This design was run with a modified .lib file in place of the original IHP SG13G2 PDK's. Gate delays, capacitances and power were changed (see the excerpt below), so these are not the results of the original IHP SG13G2. The PDK's .lef, .gds and wire RC files are unchanged.

==> src/rtl/tone_capture.sv <==
// tone_capture: measures a square-wave tone input and turns each steady run of periods
// into a {period, duration} note event in clk-cycle units.
// Optional build macro: TONE_CAPTURE_PERIOD_AVG_EN
//   When defined, the reported period is the truncated mean of the last four matching
//   periods, or ref if fewer than four have been seen.
//   When undefined, the reported period is ref, the period that started the run.
//
//   state   | meaning
//   IDLE    | no tone seen; waiting for the first rising edge
//   ACQUIRE | collecting matching periods toward lock
//   LOCKED  | note locked; extends the note until a different period arrives or silence
module tone_capture #(
   parameter int unsigned MIN_PERIOD = 64,
   parameter int unsigned MAX_PERIOD = 65535,
   parameter int unsigned TOL        = 8,
   parameter int unsigned LOCK_COUNT = 4
) (
   input  logic        clk,
   input  logic        reset,
   input  logic        tone_in,
   input  logic        note_ready,
   output logic        note_valid,
   output logic [31:0] note_period,
   output logic [31:0] note_duration,
   output logic        locked,
   output logic        overflow
);

   localparam logic [31:0] CNT_SAT = 32'(MAX_PERIOD) + 32'd1;
   localparam logic [15:0] LOCK_N  = 16'(LOCK_COUNT);

   typedef enum logic [1:0] {
      IDLE    = 2'd0,
      ACQUIRE = 2'd1,
      LOCKED  = 2'd2
   } state_t;

   state_t      state;
   logic        sync1, sync2, sync3, edge_q;
   logic [31:0] period_cnt, dur_cnt, ref_p, last_dur;
   logic [15:0] match_cnt;
   logic [31:0] p, diff, dur_inc, emit_period;
   logic        timeout, p_glitch, p_bad, p_match;
   logic        acq_edge, lck_edge, is_match, is_new, emit;

   // Measured period at an edge and its classification against ref.
   assign p        = period_cnt + 32'd1;
   assign diff     = (p >= ref_p) ? (p - ref_p) : (ref_p - p);
   assign dur_inc  = (dur_cnt == '1) ? dur_cnt : dur_cnt + 32'd1;
   assign timeout  = (period_cnt == CNT_SAT);
   assign p_glitch = (p < MIN_PERIOD);
   assign p_bad    = p_glitch || (p > MAX_PERIOD);
   assign p_match  = (diff <= TOL);

   // A coincident timeout wins over an edge; glitch edges are invisible while locked.
   assign acq_edge = (state == ACQUIRE) && edge_q && !timeout;
   assign lck_edge = (state == LOCKED) && edge_q && !timeout && !p_glitch;
   assign is_match = (acq_edge && !p_bad && p_match) || (lck_edge && p_match);
   assign is_new   = (acq_edge && !p_bad && !p_match) || (lck_edge && !p_match);
   assign emit     = (state == LOCKED) && (timeout || (lck_edge && !p_match));

   // Two-flop synchroniser plus registered rising-edge pulse (3 clk pin-to-pulse).
   always_ff @(posedge clk) begin
      if (reset) begin
         sync1  <= 1'b0;
         sync2  <= 1'b0;
         sync3  <= 1'b0;
         edge_q <= 1'b0;
      end else begin
         sync1  <= tone_in;
         sync2  <= sync1;
         sync3  <= sync2;
         edge_q <= sync2 & ~sync3;
      end
   end

   // Note tracking FSM with its period/duration counters.
   always_ff @(posedge clk) begin
      if (reset) begin
         state      <= IDLE;
         locked     <= 1'b0;
         ref_p      <= '0;
         match_cnt  <= '0;
         period_cnt <= '0;
         dur_cnt    <= '0;
         last_dur   <= '0;
      end else begin
         period_cnt <= timeout ? period_cnt : period_cnt + 32'd1;
         dur_cnt    <= dur_inc;
         if (is_match)
            last_dur <= dur_inc;
         case (state)
            IDLE: begin
               if (edge_q) begin
                  state      <= ACQUIRE;
                  ref_p      <= '0;
                  match_cnt  <= '0;
                  dur_cnt    <= '0;
                  period_cnt <= '0;
               end
            end
            ACQUIRE: begin
               if (timeout) begin
                  state <= IDLE;
               end else if (edge_q) begin
                  period_cnt <= '0;
                  if (p_bad) begin
                     ref_p     <= '0;
                     match_cnt <= '0;
                  end else if (p_match) begin
                     match_cnt <= match_cnt + 16'd1;
                     if (match_cnt + 16'd1 >= LOCK_N) begin
                        state  <= LOCKED;
                        locked <= 1'b1;
                     end
                  end else begin
                     // This run began at the previous edge, so its duration starts at p.
                     ref_p     <= p;
                     match_cnt <= 16'd1;
                     dur_cnt   <= p;
                  end
               end
            end
            LOCKED: begin
               if (timeout) begin
                  state  <= IDLE;
                  locked <= 1'b0;
               end else if (lck_edge) begin
                  period_cnt <= '0;
                  if (!p_match) begin
                     state     <= ACQUIRE;
                     locked    <= 1'b0;
                     ref_p     <= p;
                     match_cnt <= 16'd1;
                     dur_cnt   <= p;
                  end
               end
            end
            default: begin
               state  <= IDLE;
               locked <= 1'b0;
            end
         endcase
      end
   end

`ifdef TONE_CAPTURE_PERIOD_AVG_EN
   logic [31:0] hist0, hist1, hist2, hist3;
   logic [2:0]  hist_cnt;
   logic [33:0] hist_sum;

   assign hist_sum    = {2'b00, hist0} + {2'b00, hist1} + {2'b00, hist2} + {2'b00, hist3};
   assign emit_period = (hist_cnt == 3'd4) ? hist_sum[33:2] : ref_p;

   // History of the most recent matching periods of the current run.
   always_ff @(posedge clk) begin
      if (reset) begin
         hist0    <= '0;
         hist1    <= '0;
         hist2    <= '0;
         hist3    <= '0;
         hist_cnt <= '0;
      end else if ((state == IDLE) && edge_q) begin
         hist_cnt <= '0;
      end else if (is_new) begin
         hist0    <= p;
         hist_cnt <= 3'd1;
      end else if (is_match) begin
         hist0 <= p;
         hist1 <= hist0;
         hist2 <= hist1;
         hist3 <= hist2;
         if (hist_cnt != 3'd4)
            hist_cnt <= hist_cnt + 3'd1;
      end
   end
`else
   assign emit_period = ref_p;
`endif

   // Single-entry output slot with ready/valid handshake and drop-on-full.
   always_ff @(posedge clk) begin
      if (reset) begin
         note_valid    <= 1'b0;
         note_period   <= '0;
         note_duration <= '0;
         overflow      <= 1'b0;
      end else begin
         overflow <= 1'b0;
         if (emit) begin
            if (note_valid && !note_ready) begin
               overflow <= 1'b1;
            end else begin
               note_valid    <= 1'b1;
               note_period   <= emit_period;
               note_duration <= last_dur;
            end
         end else if (note_valid && note_ready) begin
            note_valid <= 1'b0;
         end
      end
   end

endmodule
==> config.mk <==
export PLATFORM = ihp-sg13g2
export DESIGN_NAME = tone_capture
export DESIGN_NICKNAME = d
export VERILOG_FILES = /design/src/rtl/tone_capture.sv
export SDC_FILE = /design/constraint.sdc
export NUM_CORES = 1
export LEC_CHECK = 0
export BUFFER_PORTS_ARGS = -buffer_cell sg13g2_buf_1
export CAP_MARGIN = 0
export CORE_MARGIN = 25
export CORE_UTILIZATION = 40
export DETAILED_ROUTE_END_ITERATION = 7
export GPL_TIMING_DRIVEN = 0
export LIB_FILES = /design/modified/sg13g2_stdcell_typ_1p20V_25C.lib
export PLACE_DENSITY_LB_ADDON = 0.12
export RECOVER_POWER = 100
export SLEW_MARGIN = 20
export SYNTH_ARGS = -nofsm -noshare
export SYNTH_HDL_FRONTEND = slang
export SYNTH_SLANG_ARGS = --single-unit
==> constraint.sdc <==
create_clock -name clk -period 5.8 [get_ports clk]
set_input_delay 0.58 -clock clk [delete_from_list [all_inputs] [get_ports clk]]
set_output_delay 0.58 -clock clk [all_outputs]
set_load 0.03 [all_outputs]
==> ihp-sg13g2_excerpts/config.mk <==
# Some lines of ihp-sg13g2/config.mk
# The design's config.mk overrides what is set with ?=.
export DONT_USE_CELLS += \
sg13g2_lgcp_1 \
sg13g2_sighold \
sg13g2_slgcp_1 \
sg13g2_dfrbp_2
export IO_PLACER_V ?= Metal2
export IO_PLACER_H ?= Metal3
export MIN_ROUTING_LAYER    ?= Metal2
export MAX_ROUTING_LAYER    ?= Metal5
==> ihp-sg13g2_excerpts/tech.lef <==
# Some lines of ihp-sg13g2/lef/sg13g2_tech.lef
LAYER Metal2
  TYPE ROUTING ;
  DIRECTION VERTICAL ;
  PITCH 0.48 ;
  WIDTH 0.20 ;
END Metal2
LAYER Metal3
  TYPE ROUTING ;
  DIRECTION HORIZONTAL ;
  PITCH 0.42 ;
  WIDTH 0.20 ;
END Metal3
LAYER Metal4
  TYPE ROUTING ;
  DIRECTION VERTICAL ;
  PITCH 0.48 ;
  WIDTH 0.20 ;
END Metal4
LAYER Metal5
  TYPE ROUTING ;
  DIRECTION HORIZONTAL ;
  PITCH 0.42 ;
  WIDTH 0.20 ;
END Metal5
# Some lines of ihp-sg13g2/lef/sg13g2_stdcell.lef
SITE CoreSite
  CLASS CORE ;
  SIZE 0.48 BY 3.78 ;
END CoreSite
==> ihp-sg13g2_excerpts/setRC.tcl <==
# Some lines of ihp-sg13g2/setRC.tcl
# kohm/um and pF/um, for estimates until the routed wires are extracted.
set_layer_rc -layer Metal2 -resistance 2.53519E-03 -capacitance 1.69121E-04
set_layer_rc -layer Metal3 -resistance 1.54329E-03 -capacitance 1.82832E-04
set_layer_rc -layer Metal4 -resistance 6.31424E-04 -capacitance 1.66454E-04
set_layer_rc -layer Metal5 -resistance 6.84051E-04 -capacitance 8.57431E-05
set_wire_rc -signal -resistance 2.07259E-03 -capacitance 1.73072E-04
set_wire_rc -clock -resistance 2.48603E-03 -capacitance 1.44812E-04
==> ihp-sg13g2_excerpts/modified/cells.lib <==
/* modified .lib: these are not the original PDK's values */
/* An excerpt, not the whole library; the values are the modified ones that the flow read. Cells:
   for some kinds of gate, the type with the most total area after synthesis of run 1. It also
   covers part of the worst setup path after layout of run 1. Some of that path's arcs have their
   delay table, with only the index points near the path's slews and loads. Of an arc's conditions,
   only those that set its delay on the path are kept. The other tables are samples, cut to their
   first index points. Other cells, attributes and tables are omitted. */
/* /design/modified/sg13g2_stdcell_typ_1p20V_25C.lib (modified) */
library (sg13g2_stdcell_typ_1p20V_25C) {
  delay_model : table_lookup;
  capacitive_load_unit (1,pf);
  leakage_power_unit : "1pW";
  time_unit : "1ns";
  voltage_unit : "1V";
  nom_voltage : 1.2;
  power_lut_template (POWER_7x7ds1) {
    variable_1 : input_transition_time;
    variable_2 : total_output_net_capacitance;
  }
  lu_table_template (TIMING_DELAY_7x7ds1) {
    variable_1 : input_net_transition;
    variable_2 : total_output_net_capacitance;
  }
  power_lut_template (passive_POWER_7x1ds1) {
    variable_1 : input_transition_time;
  }
  cell (sg13g2_a21oi_1) {
    area : 9.072;
    cell_leakage_power : 41.2117;
    pin (Y) {
      direction : "output";
      function : "!((A1*A2)+B1)";
      internal_power () {
        related_pin : "B1";
        rise_power (POWER_7x7ds1) {
          index_1 ("0.0186, 0.0966");
          index_2 ("0.001, 0.0234, 0.039");
          values ( \
            "0.00277802, 0.0033323, 0.00328117", \
            "0.00270439, 0.00302401, 0.00308351" \
          );
        }
      }
    }
    pin (A1) {
      direction : "input";
      capacitance : 0.00289336;
    }
    pin (A2) {
      direction : "input";
      capacitance : 0.00292751;
    }
    pin (B1) {
      direction : "input";
      capacitance : 0.00276316;
    }
  }
  cell (sg13g2_a221oi_1) {
    area : 14.5152;
    pin (Y) {
      direction : "output";
      function : "!((A1*A2)+(B1*B2)+C1)";
      timing () {
        related_pin : "A1";
        timing_sense : negative_unate;
        timing_type : combinational;
        when : "(A2 * B1 * !B2 * !C1)";
        cell_rise (TIMING_DELAY_7x7ds1) {
          index_1 ("0.0186, 0.0966, 0.174, 0.3294");
          index_2 ("0.001, 0.0234");
          values ( \
            "0.144167, 0.414923", \
            "0.182435, 0.45603", \
            "0.208995, 0.487017", \
            "0.24713, 0.542635" \
          );
        }
      }
    }
    pin (A1) {
      direction : "input";
      capacitance : 0.00284789;
    }
    pin (A2) {
      direction : "input";
      capacitance : 0.00288237;
    }
    pin (B1) {
      direction : "input";
      capacitance : 0.00280755;
    }
    pin (B2) {
      direction : "input";
      capacitance : 0.00289977;
    }
    pin (C1) {
      direction : "input";
      capacitance : 0.00274166;
    }
  }
  cell (sg13g2_and2_1) {
    area : 9.072;
    cell_leakage_power : 57.7962;
    pin (X) {
      direction : "output";
      function : "(A*B)";
    }
    pin (A) {
      direction : "input";
      capacitance : 0.00200862;
    }
    pin (B) {
      direction : "input";
      capacitance : 0.00200353;
    }
  }
  cell (sg13g2_and4_1) {
    area : 14.5152;
    pin (X) {
      direction : "output";
      function : "(A*B*C*D)";
      timing () {
        related_pin : "D";
        timing_sense : positive_unate;
        timing_type : combinational;
        cell_rise (TIMING_DELAY_7x7ds1) {
          index_1 ("0.0186, 0.0966");
          index_2 ("0.001, 0.0234");
          values ( \
            "0.196933, 0.313746", \
            "0.236343, 0.353696" \
          );
        }
      }
    }
    pin (A) {
      direction : "input";
      capacitance : 0.00187212;
    }
    pin (B) {
      direction : "input";
      capacitance : 0.00197167;
    }
    pin (C) {
      direction : "input";
      capacitance : 0.00196804;
    }
    pin (D) {
      direction : "input";
      capacitance : 0.00197433;
    }
  }
  cell (sg13g2_buf_1) {
    area : 7.2576;
    cell_leakage_power : 82.7377;
    pin (X) {
      direction : "output";
      function : "A";
    }
    pin (A) {
      direction : "input";
      capacitance : 0.00176544;
    }
  }
  cell (sg13g2_buf_16) {
    area : 45.36;
    pin (X) {
      direction : "output";
      function : "A";
      timing () {
        related_pin : "A";
        timing_sense : positive_unate;
        timing_type : combinational;
        cell_rise (TIMING_DELAY_7x7ds1) {
          index_1 ("0.0186, 0.0966, 0.174");
          index_2 ("0.001, 0.3744");
          values ( \
            "0.0660441, 0.153332", \
            "0.11046, 0.199156", \
            "0.139271, 0.230345" \
          );
        }
      }
    }
    pin (A) {
      direction : "input";
      capacitance : 0.0132989;
    }
  }
  cell (sg13g2_dfrbpq_1) {
    area : 48.9888;
    cell_leakage_power : 265.468;
    pin (Q) {
      direction : "output";
      function : "IQ";
    }
    pin (CLK) {
      direction : "input";
      capacitance : 0.00204956;
      internal_power () {
        rise_power (passive_POWER_7x1ds1) {
          index_1 ("0.0186, 0.0966");
          values ( \
            "0.0135876, 0.0131124" \
          );
        }
      }
    }
    pin (D) {
      direction : "input";
      capacitance : 0.00105052;
    }
    pin (RESET_B) {
      direction : "input";
      capacitance : 0.00376413;
    }
    ff (IQ,IQN) {
      clear : "RESET_B'";
      clocked_on : "CLK";
      next_state : "D";
    }
  }
  cell (sg13g2_dfrbpq_2) {
    area : 50.8032;
    pin (Q) {
      direction : "output";
      function : "IQ";
      timing () {
        related_pin : "CLK";
        timing_sense : non_unate;
        timing_type : rising_edge;
        cell_rise (TIMING_DELAY_7x7ds1) {
          index_1 ("0.0186, 0.0966");
          index_2 ("0.001, 0.0468");
          values ( \
            "0.264617, 0.378007", \
            "0.323944, 0.43732" \
          );
        }
      }
    }
    pin (CLK) {
      direction : "input";
      capacitance : 0.0020565;
    }
    pin (D) {
      direction : "input";
      capacitance : 0.00105323;
    }
    pin (RESET_B) {
      direction : "input";
      capacitance : 0.00379673;
    }
    ff (IQ,IQN) {
      clear : "RESET_B'";
      clocked_on : "CLK";
      next_state : "D";
    }
  }
  cell (sg13g2_inv_1) {
    area : 5.4432;
    cell_leakage_power : 32.7617;
    pin (Y) {
      direction : "output";
      function : "!(A)";
      timing () {
        related_pin : "A";
        timing_sense : negative_unate;
        timing_type : combinational;
        cell_fall (TIMING_DELAY_7x7ds1) {
          index_1 ("0.0966, 0.174");
          index_2 ("0.001, 0.0234");
          values ( \
            "0.0468274, 0.139063", \
            "0.05948, 0.179236" \
          );
        }
      }
    }
    pin (A) {
      direction : "input";
      capacitance : 0.00266673;
    }
  }
  cell (sg13g2_mux2_1) {
    area : 18.144;
    cell_leakage_power : 152.73;
    pin (X) {
      direction : "output";
      function : "(!S*A0)+(S*A1)";
      timing () {
        related_pin : "A0";
        timing_sense : positive_unate;
        timing_type : combinational;
        cell_rise (TIMING_DELAY_7x7ds1) {
          index_1 ("0.0186, 0.0966");
          index_2 ("0.001, 0.0234");
          values ( \
            "0.131419, 0.248891", \
            "0.190493, 0.30852" \
          );
        }
      }
    }
    pin (A0) {
      direction : "input";
      capacitance : 0.00247469;
    }
    pin (A1) {
      direction : "input";
      capacitance : 0.0025673;
    }
    pin (S) {
      direction : "input";
      capacitance : 0.00449478;
    }
  }
  cell (sg13g2_nand2_1) {
    area : 7.2576;
    cell_leakage_power : 51.1847;
    pin (Y) {
      direction : "output";
      function : "!(A*B)";
    }
    pin (A) {
      direction : "input";
      capacitance : 0.00236646;
    }
    pin (B) {
      direction : "input";
      capacitance : 0.00244206;
    }
  }
  cell (sg13g2_nand3_1) {
    area : 9.072;
    pin (Y) {
      direction : "output";
      function : "!(A*B*C)";
      timing () {
        related_pin : "A";
        timing_sense : negative_unate;
        timing_type : combinational;
        cell_fall (TIMING_DELAY_7x7ds1) {
          index_1 ("0.0186, 0.0966, 0.174");
          index_2 ("0.001, 0.0234");
          values ( \
            "0.0412938, 0.169428", \
            "0.0652554, 0.204056", \
            "0.0804952, 0.237189" \
          );
        }
      }
    }
    pin (A) {
      direction : "input";
      capacitance : 0.00236141;
    }
    pin (B) {
      direction : "input";
      capacitance : 0.00246778;
    }
    pin (C) {
      direction : "input";
      capacitance : 0.00244292;
    }
  }
  cell (sg13g2_nor2_1) {
    area : 7.2576;
    cell_leakage_power : 53.071;
    pin (Y) {
      direction : "output";
      function : "!(A+B)";
      timing () {
        related_pin : "A";
        timing_sense : negative_unate;
        timing_type : combinational;
        cell_rise (TIMING_DELAY_7x7ds1) {
          index_1 ("0.0186, 0.0966, 0.174");
          index_2 ("0.001, 0.0234, 0.039");
          values ( \
            "0.0377531, 0.155625, 0.236426", \
            "0.0590495, 0.183636, 0.264709", \
            "0.0706212, 0.208076, 0.290183" \
          );
        }
      }
    }
    pin (A) {
      direction : "input";
      capacitance : 0.00279743;
    }
    pin (B) {
      direction : "input";
      capacitance : 0.00268554;
    }
  }
  cell (sg13g2_o21ai_1) {
    area : 9.072;
    cell_leakage_power : 72.1848;
    pin (Y) {
      direction : "output";
      function : "!((A1+A2)*B1)";
      timing () {
        related_pin : "A2";
        timing_sense : negative_unate;
        timing_type : combinational;
        cell_rise (TIMING_DELAY_7x7ds1) {
          index_1 ("0.0186, 0.0966, 0.174");
          index_2 ("0.001, 0.0234");
          values ( \
            "0.0742744, 0.274782", \
            "0.11163, 0.32003", \
            "0.137848, 0.36423" \
          );
        }
      }
      internal_power () {
        related_pin : "B1";
        rise_power (POWER_7x7ds1) {
          index_1 ("0.0186, 0.0966, 0.174");
          index_2 ("0.001, 0.0234, 0.039");
          values ( \
            "0.00155353, 0.00202463, 0.00201764", \
            "0.00141284, 0.00180812, 0.00184387", \
            "0.00154886, 0.00167542, 0.0018005" \
          );
        }
      }
    }
    pin (A1) {
      direction : "input";
      capacitance : 0.00246123;
    }
    pin (A2) {
      direction : "input";
      capacitance : 0.00243864;
    }
    pin (B1) {
      direction : "input";
      capacitance : 0.00234303;
    }
  }
  cell (sg13g2_or2_1) {
    area : 9.072;
    cell_leakage_power : 45.958;
    pin (X) {
      direction : "output";
      function : "(A+B)";
      timing () {
        related_pin : "A";
        timing_sense : positive_unate;
        timing_type : combinational;
        cell_rise (TIMING_DELAY_7x7ds1) {
          index_1 ("0.0186, 0.0966, 0.174");
          index_2 ("0.001, 0.0234, 0.039");
          values ( \
            "0.0896231, 0.194522, 0.263581", \
            "0.148713, 0.254445, 0.323587", \
            "0.18682, 0.293934, 0.363011" \
          );
        }
      }
    }
    pin (A) {
      direction : "input";
      capacitance : 0.00251812;
    }
    pin (B) {
      direction : "input";
      capacitance : 0.00234306;
    }
  }
  cell (sg13g2_tiehi) {
    area : 7.2576;
    cell_leakage_power : 44.1302;
    pin (L_HI) {
      direction : "output";
      function : "1";
    }
  }
  cell (sg13g2_xnor2_1) {
    area : 14.5152;
    cell_leakage_power : 146.075;
    pin (Y) {
      direction : "output";
      function : "!(A^B)";
      timing () {
        related_pin : "A";
        timing_sense : positive_unate;
        timing_type : combinational;
        when : "B";
        cell_fall (TIMING_DELAY_7x7ds1) {
          index_1 ("0.0186, 0.0966");
          index_2 ("0.001, 0.0234, 0.039");
          values ( \
            "0.0889913, 0.209937, 0.290284", \
            "0.133417, 0.254617, 0.33515" \
          );
        }
      }
    }
    pin (A) {
      direction : "input";
      capacitance : 0.00460987;
    }
    pin (B) {
      direction : "input";
      capacitance : 0.00417241;
    }
  }
}
The following results are with the modified .lib, not the original.
* Word-level counts from Yosys, hierarchy flattened *
Index checks and enable logic that the tools add are counted.

storage, ports and cells
  flip-flop bits (word level) = 217
  output and inout bits = 67
  word-level logic and storage cells = 136

operators by class
  add/subtract/negate cells = 5
  order comparisons = 5
  equal/unequal tests = 20
  muxes and demuxes = 56
  bitwise gates (word level) = 5
  reductions and logical operators = 30

operators by type and width
  operator               number
  $mux 32                21
  $pmux 32 s3            3
  $mux 16                8
  $add 32x1->32 const B  2
  $sub 32x32->32         2
  $pmux 16 s3            1
  $eq 32x17->1 const B   1
  $eq 32x32->1 const B   1
  $ge 32x32->1           1
  $gt 32x16->1 const B   1
  $le 32x4->1 const B    1
  $lt 32x7->1 const B    1
  $mux 2                 9
  $ne 2x2->1 const B     9
  $add 16x1->16 const B  1
  $ge 16x3->1 const B    1
  $ne 3x3->1 const B     5
  $reduce_and 7->1       2
  $logic_and 1x1->1      12
  $mux 1                 12
  $reduce_and 8->1       1
  $pmux 2 s3             1
  $reduce_and 6->1       1
  $logic_not 1->1        5
  13 further kinds       19

* Longest topological paths before layout *
Gate-level depths: netlist of run 1.

  depth after elaboration = 10
  gate-level depth with buffers = 30
  mapped depth without buffers = 17

* Worst setup path before layout of run 1 *
No wires, ideal clock.

  path type = reg2reg
  start = register period_cnt[19]
  end = register match_cnt[10]
  setup time = 0.209 ns
  data arrival time = 4.125 ns
  data required time = 5.591 ns
  setup slack = 1.466 ns
  cell stages (with the launch flop) = 29
  buffers on the path = 11
  period minus slack after synthesis = 4.334 ns
  path through = dfrbpq_1 > buf_8 > and4_1 > buf_8 > nand4_1 > buf_4 > nor4_2 > buf_8 > nand3_1 > buf_4 > xnor2_1 > a221oi_1 > a221oi_1 > and2_1 > o21ai_1 > buf_8 > nand2_2 > buf_8 > or4_1 > a221oi_1 > and4_1 > nand3_1 > buf_4 > buf_16 > o21ai_1 > buf_8 > buf_16 > a22oi_1 > o21ai_1

on the way
  cells in the longest elaborated chain, start to end = 9

ends and longest elaborated chain
  what                                            line  source
  start: declaration                              40    logic [31:0] period_cnt, dur_cnt, ref_p, last_dur;
  start signal: assignment                        88    period_cnt <= timeout ? period_cnt : period_cnt + 32'd1;
  $add 32x1->32                                   47    assign p = period_cnt + 32'd1;
  $sub 32x32->32 or $ge 32x32->1 (tied branches)  48    assign diff = (p >= ref_p) ? (p - ref_p) : (ref_p - p);
  $mux 32                                         48
  $le 32x4->1                                     53    assign p_match = (diff <= TOL);
  $mux 16                                         110   end else if (p_match) begin
  $mux 16                                         107   if (p_bad) begin
  $mux 16                                         105   end else if (edge_q) begin
  $mux 16                                         103   if (timeout) begin
  $pmux 16 s3                                     92    case (state)
  end signal: assignment                          111   match_cnt <= match_cnt + 16'd1;
  end: declaration                                41    logic [15:0] match_cnt;

Several ways; a longest one is shown, not always the timed one. The select of a mux whose other input is x is not followed.
A chain may end at the register's enable or synchronous reset.

* Worst setup path in the final report of run 1 *
  start = register period_cnt[7]
  end = register match_cnt[11]

Same word-level chain as after synthesis.

* Cells and area after synthesis of run 1, for the excerpt's cell types *
instances and area
  library cell      number  total area (um2)
  dfrbpq_1          217     10630.6
  o21ai_1           266     2413.2
  a21oi_1           215     1950.5
  nand2_1           228     1654.7
  nand3_1           175     1587.6
  buf_1             204     1480.6
  xnor2_1           88      1277.3
  nor2_1            157     1139.4
  a221oi_1          70      1016.1
  mux2_1            33      598.8
  inv_1             98      533.4
  and2_1            53      480.8
  and4_1            24      348.4
  or2_1             29      263.1
  buf_16            2       90.7
  tiehi             1       7.3
  other types (22)  654     7465.9
  total             2514    32938.3

* Worst setup path after layout of run 1, arc by arc *
Loads are pin plus wire capacitance. Wire resistance can move a delay away from a plain table lookup.

launch
  path type = reg2reg
  clock arrival at the launching flip-flop = 0.2982 ns

arcs
  library cell    pins      edge in and out  wire delay to the input (ns)  input slew (ns)  fanout  load (pF)  cell delay (ns)  output arrival (ns)
  dfrbpq_2        CLK -> Q  rise -> rise     0.0000                        0.0348           2       0.0170     0.3162           0.6145
  buf_4           A -> X    rise -> rise     0.0004                        0.0746           3       0.0139     0.1314           0.7463
  buf_4           A -> X    rise -> rise     0.0002                        0.0389           8       0.0398     0.1333           0.8797
  and4_1          D -> X    rise -> rise     0.0016                        0.0648           1       0.0053     0.2428           1.1241
  buf_4           A -> X    rise -> rise     0.0001                        0.0654           6       0.0348     0.1457           1.2698
  nand3_1         C -> Y    rise -> fall     0.0010                        0.0601           1       0.0045     0.0871           1.3579
  buf_4           A -> X    fall -> fall     0.0000                        0.0602           6       0.0288     0.1200           1.4779
  xnor2_1         A -> Y    fall -> fall     0.0004                        0.0431           2       0.0067     0.1335           1.6119
  a221oi_1        A1 -> Y   fall -> rise     0.0000                        0.0743           1       0.0055     0.2264           1.8383
  buf_2           A -> X    rise -> rise     0.0001                        0.1831           2       0.0138     0.1654           2.0038
  buf_1           A -> X    rise -> rise     0.0002                        0.0526           3       0.0189     0.1378           2.1418
  inv_1           A -> Y    rise -> fall     0.0001                        0.1000           2       0.0096     0.0833           2.2251
  [6 not listed]  -         -                -                             -                -       -          -                -
  a221oi_1        A1 -> Y   fall -> rise     0.0010                        0.2862           1       0.0110     0.3656           4.1369
  and4_2          B -> X    rise -> rise     0.0003                        0.2694           2       0.0170     0.3877           4.5249
  nand3_1         A -> Y    rise -> fall     0.0004                        0.1002           1       0.0084     0.1118           4.6372
  buf_8           A -> X    fall -> fall     0.0001                        0.0942           2       0.0185     0.1243           4.7615
  buf_16          A -> X    fall -> fall     0.0002                        0.0293           3       0.0269     0.0859           4.8476
  buf_16          A -> X    fall -> fall     0.0005                        0.0251           7       0.0517     0.0886           4.9367
  o21ai_1         A2 -> Y   fall -> rise     0.0006                        0.0298           1       0.0178     0.2309           5.1682
  buf_8           A -> X    rise -> rise     0.0006                        0.2622           2       0.0181     0.1718           5.3406
  buf_16          A -> X    rise -> rise     0.0002                        0.0401           3       0.0225     0.0833           5.4241
  buf_16          A -> X    rise -> rise     0.0003                        0.0242           8       0.0394     0.0781           5.5025
  a22oi_1         A2 -> Y   rise -> fall     0.0006                        0.0278           1       0.0031     0.0824           5.5855
  o21ai_1         A2 -> Y   fall -> rise     0.0000                        0.0971           1       0.0050     0.1490           5.7344

end of the path
  data arrival time = 5.7345 ns
  data required time = 5.8642 ns
  setup slack = 0.1297 ns

The following results are with the modified .lib, not the original.
==> flow_metrics.tcl, run 1 <==
set metrics [dict create \
    power.switching_uw 445.0 \
    crit_arrival_ps 5730 \
    first_global_vias 19070 \
    setup_tns_ps 0 \
    layoutNonFillerInstCount 3087 \
    cts-hold-fix-buffers 0 \
    hold_depth 1 \
    clkTransAtPathRegs_ps 30 \
    period_share 0.9776 \
    die_area_um2 113500 \
    nFillCells 4977 \
    syn-cell-area_um2 32940 \
    start_kind "flip-flop" \
    rows 75 \
    worstSetupEndpointType "flip-flop" \
    well_tap_count 0 \
    drive_gt1_frac 0.1098 \
    ioPinCount 71 \
    wl_um 96440 \
    synth_top_area_share 0.3227 \
    p_sw_frac 0.1151 \
    core_um2 81100 \
    ys_types 38 \
    wl_per_cell_um 31.24 \
    ant_nets 0 \
    postSynthCellCount 2514 \
    antenna_cells 0 \
    maxCapViolations 0 \
    num_vias 19990 \
    outcome "completed" \
    die_x_um 337.0 \
    cp_slowest_cell "and4_2" \
    setup_violations 0 \
    rsz0062_at_grt "yes" \
    clk_latency_ps 300 \
    drt_iter0_drc 1632 \
    post-dp-hpwl_um 79080 \
    antenna_found_initial 0 \
    gr-usage-all-layers 0.1083 \
    min_period_ps 5670 \
    avgSynthCellArea_um2 13.10 \
    area_growth_pct 20.16 \
    cellLeakagePower_nw 2045 \
    final-seq-area_um2 10630 \
    dpl-instance-area_um2 36130 \
    grt_overflow_total 0 \
    crit_fanout 8 \
    multi_input_area_um2 18270 \
    nets 3091 \
    dp.cells 2954 \
    yosysSeqAreaShare 0.3227 \
    power.share.clock 0.330 \
    gp_congestion 0.5771 \
    cts_buffer_depth 3 \
    clock_tree.htree_level_count 2 \
    clock_sinks 217 \
    p_comb_frac 0.023 \
    cpPeakStageDelay_ps 390 \
    synth_top_area_cell "dfrbpq_1" \
    io_buffers 69 \
    worstRegToRegCells 29 \
    yosysWarnings 1 \
    critPathRequiredTime_ps 5860 \
    drv_fanout 0 \
    power_mw 3.866 \
    viasPerCell 6.476 \
    initial_core_util 0.4062 \
    hold_viol_final 0 \
    vdd_drop_max_mv 8.494 \
    synth_seq_cells 217 \
    cts_tree "done" \
    worstMarginPinSlew_ps 486.0 \
    min_path_type "flip-flop to flip-flop" \
    cts-root-buf "buf_16" \
    firstDrtPassIters 5 \
    numCtsBuffers 33 \
    dieHeight_um 337.0 \
    p_int_mw 3.419 \
    grt_max_degree 9 \
    power_frac_seq 0.647 \
    fmax_ghz 0.1764 \
    grt_pass1_wl_um 141500 \
    slew_headroom 0.8062 \
    path_class "flip-flop to flip-flop" \
    maxSlewViolCount 0 \
    skew_ps 12.19 \
    final_area_um2 39580 \
    pwr_density_cell_nw_per_um2 97.68 \
    ys_top_cells_by_area "dfrbpq_1 (32%), o21ai_1 (7.3%), a21oi_1 (5.9%)" \
    drc 0 \
    timing.hold.ws_ps 344.6 \
]
## cells in the mapped netlist, drive strengths merged
cell    count
buf       370
nand2     230
o21ai     266
or3        11
nand2b     84
nor4       59
nand3     175
nor2b      47
and2       53
a21oi     217
inv        99
a221oi     70
nor3       65
or4        12
a22oi      57
and4       24
dfrbpq    217
xor2       24
tiehi       1
xnor2      88
and3       21
or2        29
mux2       33
nand4      51
nand3b     13
a21o       40
nor2      158
## path summary, 6_finish.rpt
check                                    from             to  slack, ps
worst min register to register          sync3         edge_q        340
worst min-delay path                    sync3         edge_q        340
worst max-delay path            period_cnt[7]  match_cnt[11]        130
worst max register to register  period_cnt[7]  match_cnt[11]        130
## critical path, delay by kind of cell, from the launching register on
family / cells / cell delay, ps
AO/OA/AOI/OAI: 8 / 1710
buffers and inverters: 13 / 1550
AND/OR/NAND/NOR: 6 / 1460
flip-flops: 1 / 320
multiplexers: 1 / 270
XOR/XNOR: 1 / 130
## routing by layer
| metal | track usage | vias up | routed length, µm |
|---|---|---|---|
| Metal5 | 0 | - | 81 |
| Metal4 | 0.008164 | 15 | 7669 |
| Metal3 | 0.1683 | 919 | 41730 |
| Metal2 | 0.2675 | 9290 | 46960 |
| Metal1 | - | 9768 | - |
## registers in the layout, summed over array words and instances (netlist names)
register       count
dur_cnt           32
edge_q             1
emit_period       32
last_dur          32
locked             1
match_cnt         16
note_duration     32
note_period       32
note_valid         1
overflow           1
period_cnt        32
state              2
sync1              1
sync2              1
sync3              1
## cell families (layout without fill, tap and decap cells)
group                  Yosys count  in the layout  synth area share
AO/OA/AOI/OAI                  650            650            0.1984
XOR/XNOR                       112            112           0.04936
buffers and inverters          469            826            0.1294
flip-flops                     217            217            0.3227
multiplexers                    33             33           0.01818
other                            1            217         0.0002203
AND/OR/NAND/NOR               1032           1032            0.2817
## area by class of cell
class	instances	share of cell area
Inverter	99	0.01366
Sequential cell	217	0.2687
Multi-Input combinational cell	1827	0.4616
Buffer	360	0.09860
Clock buffer	35	0.03919
Tie cell	217	0.03979
Timing Repair Buffer	332	0.07848
## stage by stage
stage          setup WS (ps)  utilization
2_1_floorplan           1466            -
3_3_place_gp          -241.9       0.4317
3_5_place_dp           -1694       0.4455
4_1_cts                6.245       0.4745
5_1_grt               -106.5       0.4880
6_report               129.7       0.4880
## cell usage in the layout (no fill, tap or decap), types with 98 or more instances in the layout
cell type and instances:
nor2_1 153, nand2_1 225, a21oi_1 196, o21ai_1 266, buf_2 125, nand3_1 175
inv_1 98, buf_1 445, dfrbpq_1 215, tiehi 217
## timing repair
action	4_1_cts	5_1_grt
pin swaps	47	68
setup buffers	45	63
gates resized for setup	102	108
setup endpoints to repair	181	164
endpoints found under the hold margin	0	0
## power groups by stage
stage / clock, mW / combinational, mW / sequential, mW
floorplan: 0 / 0.0517 / 2.52
global placement: 0 / 0.0722 / 2.52
detailed placement: 0 / 0.0792 / 2.52
CTS: 1.29 / 0.0819 / 2.50
global route: 1.35 / 0.0996 / 2.50
finish: 1.28 / 0.0891 / 2.50
Power figures use the tool's default switching activity.
==> inputs of run 2 (changes only) <==
- ABC_AREA: default -> 1
- CELL_PAD_IN_SITES_DETAIL_PLACEMENT: default -> 2
- CELL_PAD_IN_SITES_GLOBAL_PLACEMENT: default -> 2
- CORE_UTILIZATION: 40 -> 39
The following results are with the modified .lib, not the original.
==> flow_metrics.tcl, run 2 <==
set metrics [dict create \
    outcome "completed" \
    synth-xor-area-share 0.01180 \
    crit_arrival_ps 5490 \
    min_period_ps 5348 \
    hold_viol_final 0 \
    yosysWarnings 1 \
    crit_fanout 8 \
    dp.cells 2666 \
    cts_buffer_depth 3 \
    layoutNonFillerInstCount 2703 \
    io_buffers 69 \
    slew_headroom 0.8327 \
    drv_fanout 0 \
    timing.final.ws_setup_ps 452.5 \
    yosysSeqAreaShare 0.3757 \
    nFillCells 5090 \
    cellLeakagePower_nw 1827 \
    viasPerCell 5.479 \
    die_area_um2 102000 \
    die_x_um 319.4 \
    maxCapViolations 0 \
    period_share 0.9220 \
    min_path_type "flip-flop to flip-flop" \
    synth_comb_area_leader "simple AND/OR/NAND/NOR gates" \
    worstRegToRegCells 49 \
    wl_per_cell_um 29.84 \
    final_cell_mix "nand2_1 (469), nor2_1 (466), buf_1 (260), inv_1 (219)" \
    num_vias 14810 \
    synth_compound_area_frac 0.05397 \
    fmax_ghz 0.1870 \
    clk_latency_ps 350 \
    setup_violations 0 \
    synthMuxAreaShare 0 \
    core_um2 71120 \
    maxSlewViolCount 0 \
    firstDrtPassIters 5 \
    cts-hold-fix-buffers 0 \
    ys_top_cells_by_area "dfrbpq_1 (38%), nand2_1 (12%), nor2_1 (12%)" \
    cpPeakStageDelay_ps 290 \
    pwr_density_cell_nw_per_um2 121.9 \
    first_global_vias 16120 \
    rows 70 \
    drc 0 \
    syn-cell-area_um2 28300 \
    layout_commonest_cell "nand2_1" \
    cts-root-buf "buf_8" \
    dieHeight_um 319.4 \
    grt_max_degree 9 \
    skew_ps 11.61 \
    clock_sinks 217 \
    synth_top_area_cell "dfrbpq_1" \
    min-delay-start "sync3" \
    area_growth_pct 13.80 \
    final_area_um2 32200 \
    antenna_cells 0 \
    hold_depth 1 \
    synthSimpleGateAreaFrac 0.4366 \
    avgSynthCellArea_um2 12.35 \
    wl_um 80660 \
    drive_gt1_frac 0.09323 \
    cp_slowest_cell "dfrbpq_1" \
    timing.hold.ws_ps 358.0 \
    nets 2707 \
    critPathRequiredTime_ps 5950 \
    post-dp-hpwl_um 68290 \
    clock_tree.htree_level_count 2 \
    synth_top_area_share 0.3757 \
    numCtsBuffers 33 \
    worstSetupEndpointType "flip-flop" \
    ys_top_cells_by_count "nand2_1 (468), nor2_1 (464), dfrbpq_1 (217), inv_1 (217), a21oi_1 (106)" \
    worstMarginPinSlew_ps 419.4 \
    synth_seq_cells 217 \
    ant_nets 0 \
    power_mw 3.924 \
    synth-main-ff-cell "dfrbpq_1" \
    grt_pass1_wl_um 122100 \
    vdd_drop_max_mv 3.086 \
    initial_core_util 0.3979 \
    r2r-end "note_period[13]" \
    gr-usage-all-layers 0.1029 \
    ioPinCount 71 \
    path_class "flip-flop to flip-flop" \
    reg2reg_slack_ps 450 \
    drt_iter0_drc 667 \
    start_kind "flip-flop" \
    cts_tree "done" \
    place_ws_ps -201.1 \
    grt_overflow_total 0 \
    synth_most_common_cell "nand2_1" \
    well_tap_count 0 \
    dpl-instance-area_um2 31010 \
    clkTransAtPathRegs_ps 30 \
    r2r-start "period_cnt[0]" \
    antenna_found_initial 0 \
    crit_top_cell "nand2_1" \
    postSynthCellCount 2292 \
    ys_types 33 \
    gp_congestion 0.4806 \
    min_to "edge_q" \
    rsz0062_at_grt "no" \
]
run 2: cell count changes in the layout (fill, tap and decap cells not counted), sizes merged, moves of 114 or more:
cell / change
buf: -353
nor2: +327
nor2b: +114
inv: +133
o21ai: -224
nand2: +288
run 2: where the power goes:
part | switching [mW] | internal, mW | total, mW
Clock | 0.391 | 0.818 | 1.21
Combinational | 0.145 | 0.0705 | 0.216
Sequential | 0.00172 | 2.50 | 2.50
run 2: final cells by class:
class	count	area (µm²)	area share
plain buffers	179	1918	0.05955
clock buffers	35	1442	0.04479
inverters	232	1290	0.04006
multi-input cells	1663	14140	0.4390
flip-flops and latches	217	10630	0.3301
tie cells	217	1575	0.04890
repair buffers	160	1210	0.03758
run 2: cell families after synthesis:
group | Yosys count
buffers and inverters | 411
AND/OR/NAND/NOR | 1476
flip-flops | 217
other | 1
AO/OA/AOI/OAI | 164
XOR/XNOR | 23
run 2: metal layers:
metal / part of all wire / track usage / wire (µm)
Metal5: 0.0020 / 0.0006344 / 158
Metal4: 0.011 / 0.0009944 / 890
Metal3: 0.45 / 0.1671 / 35930
Metal2: 0.54 / 0.2509 / 43680
run 2: worst max-delay path: cells and delay by family (launching register included):
family	cells	cell delay, ps
buffers and inverters	18	2080
AND/OR/NAND/NOR	31	2770
flip-flops	1	290
run 2: how the worst max path moves through the flow:
| stage | from | end | slack (ps) | cells past startpoint |
|---|---|---|---|---|
| final | period_cnt[0] | note_period[13] | 450 | 49 |
| after CTS | period_cnt[0] | note_period[23] | 20 | 48 |
| after detailed placement | period_cnt[0] | note_duration[18] | -200 | 48 |
| after global routing | period_cnt[0] | note_duration[26] | 10 | 49 |
| after global placement | period_cnt[0] | note_period[14] | 1300 | 45 |
| after floorplan | period_cnt[0] | note_duration[23] | 2220 | 40 |
run 2: what timing repair did:
| action | CTS | global route |
|---|---|---|
| pin swaps | 0 | 1 |
| endpoints found under the setup margin | 60 | 76 |
| setup buffers | 0 | 2 |
| resized for setup | 2 | 15 |
run 2: metrics by stage:
stage / util / TNS [ps]
2_1_floorplan: - / 0
3_3_place_gp: 0.4270 / 0
3_5_place_dp: 0.4360 / -8555
4_1_cts: 0.4564 / 0
5_1_grt: 0.4528 / 0
6_report: 0.4528 / 0
==> inputs of run 3 (changes only) <==
- ABC_CLOCK_PERIOD_IN_PS: default -> 5800
- CORE_UTILIZATION: 39 -> 40
- CTS_BUF_LIST: default -> sg13g2_buf_2 sg13g2_buf_4 sg13g2_buf_8
The following results are with the modified .lib, not the original.
==> flow_metrics.tcl, run 3 (synthesized netlist as in run 2, its figures left out) <==
set metrics [dict create \
    outcome "completed" \
    setup_tns_ps 0 \
    initial_core_util 0.4088 \
    first_global_vias 16270 \
    path_class "flip-flop to flip-flop" \
    min-delay-start "sync3" \
    layout_commonest_cell "nor2_1" \
    die_x_um 316.0 \
    dieHeight_um 316.0 \
    cts_tree "done" \
    dp.cells 2666 \
    die_area_um2 99850 \
    grt_pass1_wl_um 121600 \
    antenna_found_initial 0 \
    power.switching_uw 491.3 \
    period_share 0.9193 \
    wl_um 80470 \
    timing.final.ws_setup_ps 468.3 \
    maxCapViolations 0 \
    hold_viol_final 0 \
    area_growth_pct 11.56 \
    min_path_type "flip-flop to flip-flop" \
    cts_resized 1 \
    place_ws_ps 19.81 \
    firstDrtPassIters 5 \
    slew_headroom 0.8437 \
    numCtsBuffers 33 \
    well_tap_count 0 \
    core_um2 69230 \
    setup_violations 0 \
    num_vias 14860 \
    timing.hold.ws_ps 368.2 \
    drt_iter0_drc 664 \
    cts-root-buf "buf_8" \
    drv_fanout 0 \
    drc 0 \
    power_frac_seq 0.713 \
    r2r-start "period_cnt[0]" \
    rows 69 \
    nets 2705 \
    final_area_um2 31570 \
    maxSlewViolCount 0 \
    cts_setup_buffers 0 \
    cpPeakStageDelay_ps 310 \
    io_buffers 69 \
    pwr_density_cell_nw_per_um2 110.8 \
    crit_top_cell "nand2_2" \
    fmax_ghz 0.1876 \
    cts-hold-fix-buffers 0 \
    worstMarginPinSlew_ps 391.9 \
    vdd_drop_max_mv 2.465 \
    p_int_mw 3.004 \
    nFillCells 4986 \
    p_comb_frac 0.062 \
    min_period_ps 5332 \
    finish.utilization 0.4560 \
    ant_nets 0 \
    drive_gt1_frac 0.09030 \
    crit_arrival_ps 5470 \
    clk_latency_ps 330 \
    layoutNonFillerInstCount 2702 \
    skew_ps 15.19 \
    final_cell_mix "nor2_1 (469), nand2_1 (468), buf_1 (256), inv_1 (218)" \
    cts_buffer_depth 3 \
    antenna_cells 0 \
    viasPerCell 5.500 \
    path_buf_inv 16 \
    crit_start "period_cnt[0]" \
    clkTransAtPathRegs_ps 40 \
    gp_congestion 0.4672 \
    start_kind "flip-flop" \
    gr-usage-all-layers 0.1055 \
    multi_input_area_um2 14090 \
    clock_tree.htree_level_count 2 \
    post-dp-hpwl_um 68210 \
    grt_max_degree 9 \
    critPathTopFamily "simple AND/OR/NAND/NOR gates" \
    worstSetupEndpointType "flip-flop" \
    power_mw 3.497 \
    crit_fanout 8 \
    dpl-instance-area_um2 31010 \
    grt_overflow_total 0 \
    critPathRequiredTime_ps 5940 \
    clock_sinks 217 \
    final-seq-area_um2 10630 \
    rsz0062_at_grt "no" \
    cp_slowest_cell "dfrbpq_1" \
    ioPinCount 71 \
    p_sw_frac 0.1405 \
    cellLeakagePower_nw 1750 \
    power.share.clock 0.225 \
    wl_per_cell_um 29.78 \
]
-- run 3: cell types whose count changed in the layout (fill, tap and decap cells not counted), moves of 2 or more --
| cell | delta |
|---|---|
| buf_16 | -27 |
| buf_8 | +25 |
| nor2b_1 | +10 |
| nor2b_2 | -10 |
| buf_1 | -4 |
| buf_4 | +4 |
| nor2_1 | +3 |
| nor2_2 | -3 |
| inv_4 | +2 |
-- run 3: routing by layer --
metal | GRT usage | vias to the layer above | routed length, µm
Metal5 | 0 | - | 1
Metal2 | 0.2558 | 6837 | 43640
Metal1 | - | 7886 | -
Metal3 | 0.1736 | 137 | 35930
Metal4 | 0.0003851 | 2 | 892
-- run 3: power by group through the flow --
| stage | Combinational, mW | Clock (mW) | Sequential [mW] |
|---|---|---|---|
| after floorplan | 0.133 | 0 | 2.52 |
| after global placement | 0.190 | 0 | 2.52 |
| after detailed placement | 0.210 | 0 | 2.52 |
| after CTS | 0.212 | 0.793 | 2.49 |
| after global routing | 0.242 | 0.849 | 2.49 |
| final | 0.217 | 0.788 | 2.49 |
-- run 3: path summary, 6_finish.rpt --
kind / cells past startpoint / slack (ps) / to
hold / removal: 1 / 370 / edge_q
setup reg to reg: 46 / 470 / note_duration[18]
setup / recovery: 46 / 470 / note_duration[18]
hold reg to reg: 1 / 370 / edge_q
-- run 3: worst register-to-register path, delay by kind of cell (launching register included) --
family | cells | stage delay, ps
xor gates and xnor gates | 2 | 400
and+or+nand+nor | 28 | 2400
DFF | 1 | 310
buffers and inverters | 16 | 2050
-- run 3: cell type report --
cell class,instances,area share
multi-input cells,1663,0.4464
flip-flops and latches,217,0.3367
plain buffers,179,0.06305
tie cells,217,0.04988
inverters,232,0.04103
repair buffers,158,0.03730
clock buffers,35,0.02523
clock inverters,1,0.0003448
